[src/rtl/pipe_ctrl_pkg.sv]
// Shared types and constants for the pipeline stall/flush sequencer.
package pipe_ctrl_pkg;

  localparam int unsigned RegAwDefault = 4;

  typedef enum logic [1:0] {
    StRun,
    StDrain,
    StHalted,
    StError
  } ctrl_state_t;

  // Pipeline-register control fields; a bubble zeroes every one of them.
  typedef struct packed {
    logic reg_write;
    logic mem_write;
    logic mem_to_reg;
    logic mem_read;
    logic branch;
    logic jump;
  } ctrl_fields_t;

  localparam ctrl_fields_t BubbleFields = '0;

  typedef struct packed {
    logic pc_enable;
    logic if_id_enable;
    logic if_id_flush;
    logic id_ex_enable;
    logic id_ex_bubble;
    logic ex_mem_enable;
  } pipe_ctrl_t;

  localparam pipe_ctrl_t CtrlFreeze = '0;

  localparam pipe_ctrl_t CtrlFlow = '{
    pc_enable:     1'b1,
    if_id_enable:  1'b1,
    if_id_flush:   1'b0,
    id_ex_enable:  1'b1,
    id_ex_bubble:  1'b0,
    ex_mem_enable: 1'b1
  };

  // PC takes the branch target while the two wrong-path instructions are squashed.
  localparam pipe_ctrl_t CtrlBranch = '{
    pc_enable:     1'b1,
    if_id_enable:  1'b1,
    if_id_flush:   1'b1,
    id_ex_enable:  1'b1,
    id_ex_bubble:  1'b1,
    ex_mem_enable: 1'b1
  };

  localparam pipe_ctrl_t CtrlLoadUse = '{
    pc_enable:     1'b0,
    if_id_enable:  1'b0,
    if_id_flush:   1'b0,
    id_ex_enable:  1'b1,
    id_ex_bubble:  1'b1,
    ex_mem_enable: 1'b1
  };

  localparam pipe_ctrl_t CtrlDrain = '{
    pc_enable:     1'b0,
    if_id_enable:  1'b1,
    if_id_flush:   1'b1,
    id_ex_enable:  1'b1,
    id_ex_bubble:  1'b0,
    ex_mem_enable: 1'b1
  };

  function automatic logic state_active(input ctrl_state_t st);
    return (st == StRun) || (st == StDrain);
  endfunction

endpackage

[src/rtl/hazard_detect.sv]
// Combinational load-use compare between the instruction in ID and a load in EX.
module hazard_detect #(
  parameter int unsigned REG_AW = 4
) (
  input  logic [REG_AW-1:0] id_rs1,
  input  logic [REG_AW-1:0] id_rs2,
  input  logic              id_use_rs1,
  input  logic              id_use_rs2,
  input  logic [REG_AW-1:0] ex_rd,
  input  logic              ex_reg_write,
  input  logic              ex_mem_to_reg,
  output logic              load_use
);

  logic rs1_hit;
  logic rs2_hit;

  assign rs1_hit  = id_use_rs1 && (id_rs1 == ex_rd);
  assign rs2_hit  = id_use_rs2 && (id_rs2 == ex_rd);
  assign load_use = ex_mem_to_reg && ex_reg_write && (rs1_hit || rs2_hit);

endmodule

[src/rtl/pipeline_hazard_ctrl.sv]
// Stall/flush/drain sequencer for the 5-stage pipeline.
// Optional PIPE_STALL_CNT_EN adds a saturating stall_cycles counter output.
module pipeline_hazard_ctrl
  import pipe_ctrl_pkg::*;
#(
  parameter int unsigned REG_AW      = RegAwDefault,
  parameter int unsigned MAX_WAIT    = 255,
  parameter int unsigned DRAIN_DEPTH = 3,
  parameter int unsigned CNT_W       = 32
) (
  input  logic              clk,
  input  logic              reset,
  input  logic [REG_AW-1:0] id_rs1,
  input  logic [REG_AW-1:0] id_rs2,
  input  logic              id_use_rs1,
  input  logic              id_use_rs2,
  input  logic [REG_AW-1:0] ex_rd,
  input  logic              ex_reg_write,
  input  logic              ex_mem_to_reg,
  input  logic              ex_branch_taken,
  input  logic              mem_req,
  input  logic              mem_ready,
  input  logic              halt_req,
  output logic              pc_enable,
  output logic              if_id_enable,
  output logic              if_id_flush,
  output logic              id_ex_enable,
  output logic              id_ex_bubble,
  output logic              ex_mem_enable,
  output logic              halt_ack,
  output logic              mem_timeout
`ifdef PIPE_STALL_CNT_EN
  ,
  output logic [CNT_W-1:0]  stall_cycles
`endif
);

  localparam int unsigned WaitW  = $clog2(MAX_WAIT + 1);
  localparam int unsigned DrainW = $clog2(DRAIN_DEPTH + 1);

  if (MAX_WAIT == 0 || DRAIN_DEPTH == 0 || CNT_W == 0) begin : gen_param_check
    $error("pipeline_hazard_ctrl: MAX_WAIT, DRAIN_DEPTH and CNT_W must be >= 1");
  end

  ctrl_state_t       state_q;
  logic [WaitW-1:0]  wait_cnt_q;
  logic [DrainW-1:0] drain_cnt_q;
  logic              halt_ack_q;
  logic              mem_timeout_q;

  logic       active;
  logic       mem_stall;
  logic       load_use;
  logic       wait_at_max;
  logic       drain_done;
  pipe_ctrl_t ctrl;

  hazard_detect #(
    .REG_AW(REG_AW)
  ) u_hazard_detect (
    .id_rs1       (id_rs1),
    .id_rs2       (id_rs2),
    .id_use_rs1   (id_use_rs1),
    .id_use_rs2   (id_use_rs2),
    .ex_rd        (ex_rd),
    .ex_reg_write (ex_reg_write),
    .ex_mem_to_reg(ex_mem_to_reg),
    .load_use     (load_use)
  );

  assign active      = state_active(state_q);
  assign mem_stall   = active && mem_req && !mem_ready;
  assign wait_at_max = (wait_cnt_q == WaitW'(MAX_WAIT - 1));
  assign drain_done  = (drain_cnt_q == DrainW'(DRAIN_DEPTH - 1));

  // A stalled branch stays in EX, so it is simply re-applied once memory completes.
  always_comb begin
    ctrl = CtrlFreeze;
    if (active) begin
      if (mem_stall) begin
        ctrl = CtrlFreeze;
      end else if (ex_branch_taken) begin
        ctrl = CtrlBranch;
      end else if (load_use) begin
        ctrl = CtrlLoadUse;
      end else if (state_q == StDrain) begin
        ctrl = CtrlDrain;
      end else begin
        ctrl = CtrlFlow;
      end
    end
  end

  assign pc_enable     = ctrl.pc_enable;
  assign if_id_enable  = ctrl.if_id_enable;
  assign if_id_flush   = ctrl.if_id_flush;
  assign id_ex_enable  = ctrl.id_ex_enable;
  assign id_ex_bubble  = ctrl.id_ex_bubble;
  assign ex_mem_enable = ctrl.ex_mem_enable;
  assign halt_ack      = halt_ack_q;
  assign mem_timeout   = mem_timeout_q;

  always_ff @(posedge clk) begin
    if (reset) begin
      state_q       <= StRun;
      wait_cnt_q    <= '0;
      drain_cnt_q   <= '0;
      halt_ack_q    <= 1'b0;
      mem_timeout_q <= 1'b0;
    end else begin
      case (state_q)
        StRun, StDrain: begin
          if (mem_stall) begin
            wait_cnt_q <= wait_cnt_q + WaitW'(1);
            if (wait_at_max) begin
              state_q       <= StError;
              mem_timeout_q <= 1'b1;
            end else if (state_q == StRun && halt_req) begin
              state_q     <= StDrain;
              drain_cnt_q <= '0;
            end
          end else begin
            wait_cnt_q <= '0;
            if (state_q == StRun) begin
              if (halt_req) begin
                state_q     <= StDrain;
                drain_cnt_q <= '0;
              end
            end else if (drain_done) begin
              // A halt_req dropped mid-drain still completes via HALTED.
              state_q    <= StHalted;
              halt_ack_q <= 1'b1;
            end else begin
              drain_cnt_q <= drain_cnt_q + DrainW'(1);
            end
          end
        end
        StHalted: begin
          wait_cnt_q <= '0;
          if (!halt_req) begin
            state_q    <= StRun;
            halt_ack_q <= 1'b0;
          end
        end
        StError: begin
          state_q <= StError;
        end
        default: begin
          state_q <= StRun;
        end
      endcase
    end
  end

`ifdef PIPE_STALL_CNT_EN
  logic [CNT_W-1:0] stall_cycles_q;

  always_ff @(posedge clk) begin
    if (reset) begin
      stall_cycles_q <= '0;
    end else if (active && !ctrl.pc_enable && (stall_cycles_q != '1)) begin
      stall_cycles_q <= stall_cycles_q + CNT_W'(1);
    end
  end

  assign stall_cycles = stall_cycles_q;
`endif

endmodule

[config.mk]
export PLATFORM = ihp-sg13g2
export DESIGN_NAME = pipeline_hazard_ctrl
export DESIGN_NICKNAME = d
export VERILOG_FILES = /design/src/rtl/pipe_ctrl_pkg.sv /design/src/rtl/hazard_detect.sv /design/src/rtl/pipeline_hazard_ctrl.sv
export SDC_FILE = /design/constraint.sdc
export NUM_CORES = 1
export LEC_CHECK = 0
export BUFFER_PORTS_ARGS = -buffer_cell sg13g2_buf_2
export CELL_PAD_IN_SITES_DETAIL_PLACEMENT = 1
export CELL_PAD_IN_SITES_GLOBAL_PLACEMENT = 1
export CORE_MARGIN = 24
export CORE_UTILIZATION = 41
export CTS_BUF_LIST = sg13g2_buf_8
export CTS_CLUSTER_SIZE = 7
export DETAILED_ROUTE_END_ITERATION = 12
export PLACE_DENSITY = 0.83
export SETUP_SLACK_MARGIN = 0.15
export SYNTH_ARGS = -nofsm -noshare
export SYNTH_HDL_FRONTEND = slang
export SYNTH_SLANG_ARGS = --single-unit
export TNS_END_PERCENT = 100
[constraint.sdc]
create_clock -name clk -period 1.3 [get_ports clk]
set_input_delay 0.13 -clock clk [delete_from_list [all_inputs] [get_ports clk]]
set_output_delay 0.13 -clock clk [all_outputs]
set_load 0.02 [all_outputs]
==> run summary <==
The flow ran to the end, and the final reports show no timing, DRC or antenna violations. At the pin with the least slew margin, the transition time is 0.285 ns. The max-slew violation total from the final report was 0; the arrival time of data at the critical path endpoint was 1.07 ns.

The total core area was 3800 um2; the total leakage power was 101 nW. The detailed-route via count was 872. The tools report the number of antenna violations at the first check in global routing as 0.

After clock tree synthesis, the clock-pin slew on the worst setup and hold paths is 0.03 ns. Combinational family with the most area after synthesis: simple AND/OR/NAND/NOR gates. Global routing consumed, on the Metal3 layer, 6.75% of the routing resources. The worst-case IR drop observed on VDD is 3900 uV. The critical path data required time came out at 1.30 ns.

In this run the power spent charging and discharging nets is 0.000158 W. Starting DRC count in detailed routing: 39. The logs give 0 for the number of hold violations in the final report and 998 for the via count of the first global-routing pass. The run gives 0.00107 ns as the final worst clock skew. The run gives 6310 um as the first-pass GRT wire length. Dividing the detail-routed wire length by the instance count gives 24.7 um. The logs give 0 for the number of well taps and 4 for the first-pass iteration count of the detailed router. At the end of routability-driven placement, the weighted congestion stood at 0.561. The most numerous cell type found on the critical path is sg13g2_o21ai_1. Entering global routing, the biggest net connects 9 pins. The via-per-instance ratio is 5.48, and the instance count of the mapped netlist is 113. The synthesized-area fraction occupied by xor and xnor cells works out to 11.6%. The synthesized design contains 14 register bits. TritonCTS built the clock tree. The post-route netlist has 22.0% of its cells at a drive strength greater than 1. The power density over cell area works out to 467 nW/um2. The library cells used most frequently in the layout, excluding fill and tap cells, are 29 x sg13g2_buf_2, 18 x sg13g2_nor2_1, 14 x sg13g2_tiehi. The worst-case headroom to the max-slew limit is 88.6%.

Number of placed I/O pins: 30. Of the total synthesized cell area, the portion taken by AND, OR, NAND and NOR gates is 28.2%. The share of total power in the clock network is 27.7%.

The later-pin clock latency in the skew report came out at 0.13 ns. The kind of end point of the critical path was a flop. The largest buffer count on any clock path was 2. After synthesis the cells add up to 1630 um2.

Setup repair after global routing left no endpoint under its margin. Summing internal, switching and leakage power gives 0.000963 W. The routed design has 3940 um of wire. The tools report the number of placement rows as 16. In the final layout, the multi-input gates occupy 865 um2. Net switching fraction of the power: 16.4%.

For the finished layout, the period the worst path requires is 1.07 ns. From synthesis to final layout, the design area changed by 26.6%. In the synthesized netlist, mux cells make up 0% of the area. Traced cell by cell, the critical path runs through and4_1 > nand4_1 > a221oi_1 > o21ai_1 > o21ai_1. 0 antenna diodes ended up in the layout. The largest fanout on the critical path came out at 6. The final critical path takes up 82.7% of the cycle.

Across the run, the number of max-cap violations was 0. Yosys attributes the largest share of cell area to sg13g2_dfrbpq_1 42%, sg13g2_nor2_1 8.0%, sg13g2_xor2_1 8.0%. The net count of the finished layout is 183.

TritonCTS created 3 clock buffers. Leaving out fill and tap cells, the most frequent cell in the layout is sg13g2_buf_2. The startpoint type of the worst setup path was a flop.

The die is 111 um wide. Cell type of the slowest stage on the worst timing path: sg13g2_dfrbpq_1. A synthesized cell averages 14.4 um2. In the global route stage, overall resource usage came out at 4.63%. Once the floorplan was initialized, standard cells occupied 42.8% of the core. Summing all flip-flop and latch instances after layout gives 688 um2.

The number of port buffers was 29; the synthesized-area fraction occupied by ao, oa, aoi and oai cells was 13.4%. The tools report the fraction of power consumed by combinational cells as 10.5%. The final worst-path setup slack came out at 0.225 ns. The tools report the total congestion overflow after global routing as 0. The count of nets left with antenna violations once routing finished came out at 0. The placed wire-length estimate after detailed placement was 3200 um. The fraction of post-synthesis cell area in the top cell type by area is 42.1%, and the number of distinct library cells after synthesis is 24. The worst hold path belongs to the class in -> reg.

Metal2 is the most crowded layer. The max-fanout violation count was 0; the number of endpoints failing setup at the final stage was 0. The die covers 12,300 um2. The number of synthesis warnings is 1, and the global-route track usage on Metal2 is 12.3%.

For the setup slack at placement, the log shows 0.176 ns. The clock tree root buffer cell is sg13g2_buf_8. The worst setup path is of the reg -> reg kind.

Timing would allow up to 0.931 GHz. The overall die height works out to 111 um. CTS saw 14 sinks. Fill cells in the final layout number 284. In the global route stage, Metal4 resource usage came out at 0.116%. The internal portion of total power was 0.000805 W; the largest incremental delay on the critical path was 0.24 ns.

After routing, the total negative slack on setup checks comes to 0 ns. The sequential fraction of design power was 61.8%; the sequential cell area fraction in the yosys report was 42.1%. The remaining design rule violation count is 0. The run gives 1 as the count of H-tree levels built during CTS.

Most area-hungry cell type in the Yosys netlist: sg13g2_dfrbpq_1.
-- synthesized netlist by cell type (all sizes together) --
cell type,instances
nor2,18
nor3,6
inv,7
and2,2
or2,4
nand2b,2
a22oi,1
and3,1
xor2,9
dfrbpq,14
buf,4
nand3,3
tiehi,1
a21oi,9
a221oi,3
nor4,1
nand2,9
and4,4
o21ai,9
nand4,2
xnor2,4
-- metrics by stage --
step	hold WS [ns]	std cells	cell area, um2	util [%]
floorplan	0.281	126	1720	-
global placement	0.273	154	1980	52.0
detailed placement	0.298	154	1980	52.0
CTS	0.173	157	2050	53.8
global route	0.179	159	2060	54.2
finish	0.172	159	2060	54.2
-- routing by layer --
layer   wire, um  part of all wire [%]
Metal4       115                   2.9
Metal2      2190                    56
Metal3      1630                    41
Metal5         0                     0
-- kinds of logic (layout without fill, tap and decap cells) --
group / Yosys count / after routing
flops: 14 / 14
compound gates: 22 / 22
buf+inv: 11 / 44
xor+xnor: 13 / 13
simple gates: 52 / 52
other cells: 1 / 14
-- repair_timing --
item | CTS | global route
endpoints found under the setup margin | 1 | 5
resized for setup | 0 | 1
pin swaps | 1 | 2
hold buffers | 0 | 0
setup buffers | 0 | 2
-- power by group through the flow --
| stage | Clock [W] | Combinational (W) | Sequential [W] |
|---|---|---|---|
| 3_5_place_dp | 0 | 0.0000994 | 0.000600 |
| 5_1_grt | 0.000295 | 0.000112 | 0.000595 |
| 4_1_cts | 0.000273 | 0.000100 | 0.000595 |
| 3_3_place_gp | 0 | 0.0000965 | 0.000600 |
| 2_1_floorplan | 0 | 0.0000578 | 0.000597 |
| 6_report | 0.000267 | 0.000101 | 0.000595 |
-- sequential cells by signal (all words and copies together) (netlist names) --
| register | count |
|---|---|
| halt_ack | 1 |
| state_q | 2 |
| drain_cnt_q | 2 |
| mem_timeout | 1 |
| wait_cnt_q | 8 |
-- critical path, delay by kind of cell (launching register included) --
| family | cells | cell delay [ns] |
|---|---|---|
| AOI/OAI and AO/OA | 3 | 0.39 |
| DFF | 1 | 0.24 |
| and+or+nand+nor | 2 | 0.32 |
-- cell type report --
class	count	area share [%]
flip-flops and latches	14	33.3
tie cells	14	4.93
inverters	7	1.85
clock buffers	3	3.43
multi-input cells	87	42.0
repair buffers	34	14.5
-- worst paths after layout --
kind	end	from	slack [ns]	cells after the start
worst max register to register	drain_cnt_q[1]$_SDFFE_PP0P_	wait_cnt_q[1]$_SDFFE_PP0P_	0.23	5
worst max-delay path	drain_cnt_q[1]$_SDFFE_PP0P_	wait_cnt_q[1]$_SDFFE_PP0P_	0.23	5
worst min-delay path	mem_timeout$_SDFFE_PP0P_	reset	0.17	2
worst min register to register	mem_timeout$_SDFFE_PP0P_	mem_timeout$_SDFFE_PP0P_	0.30	2
Power figures use the tool's default switching activity.
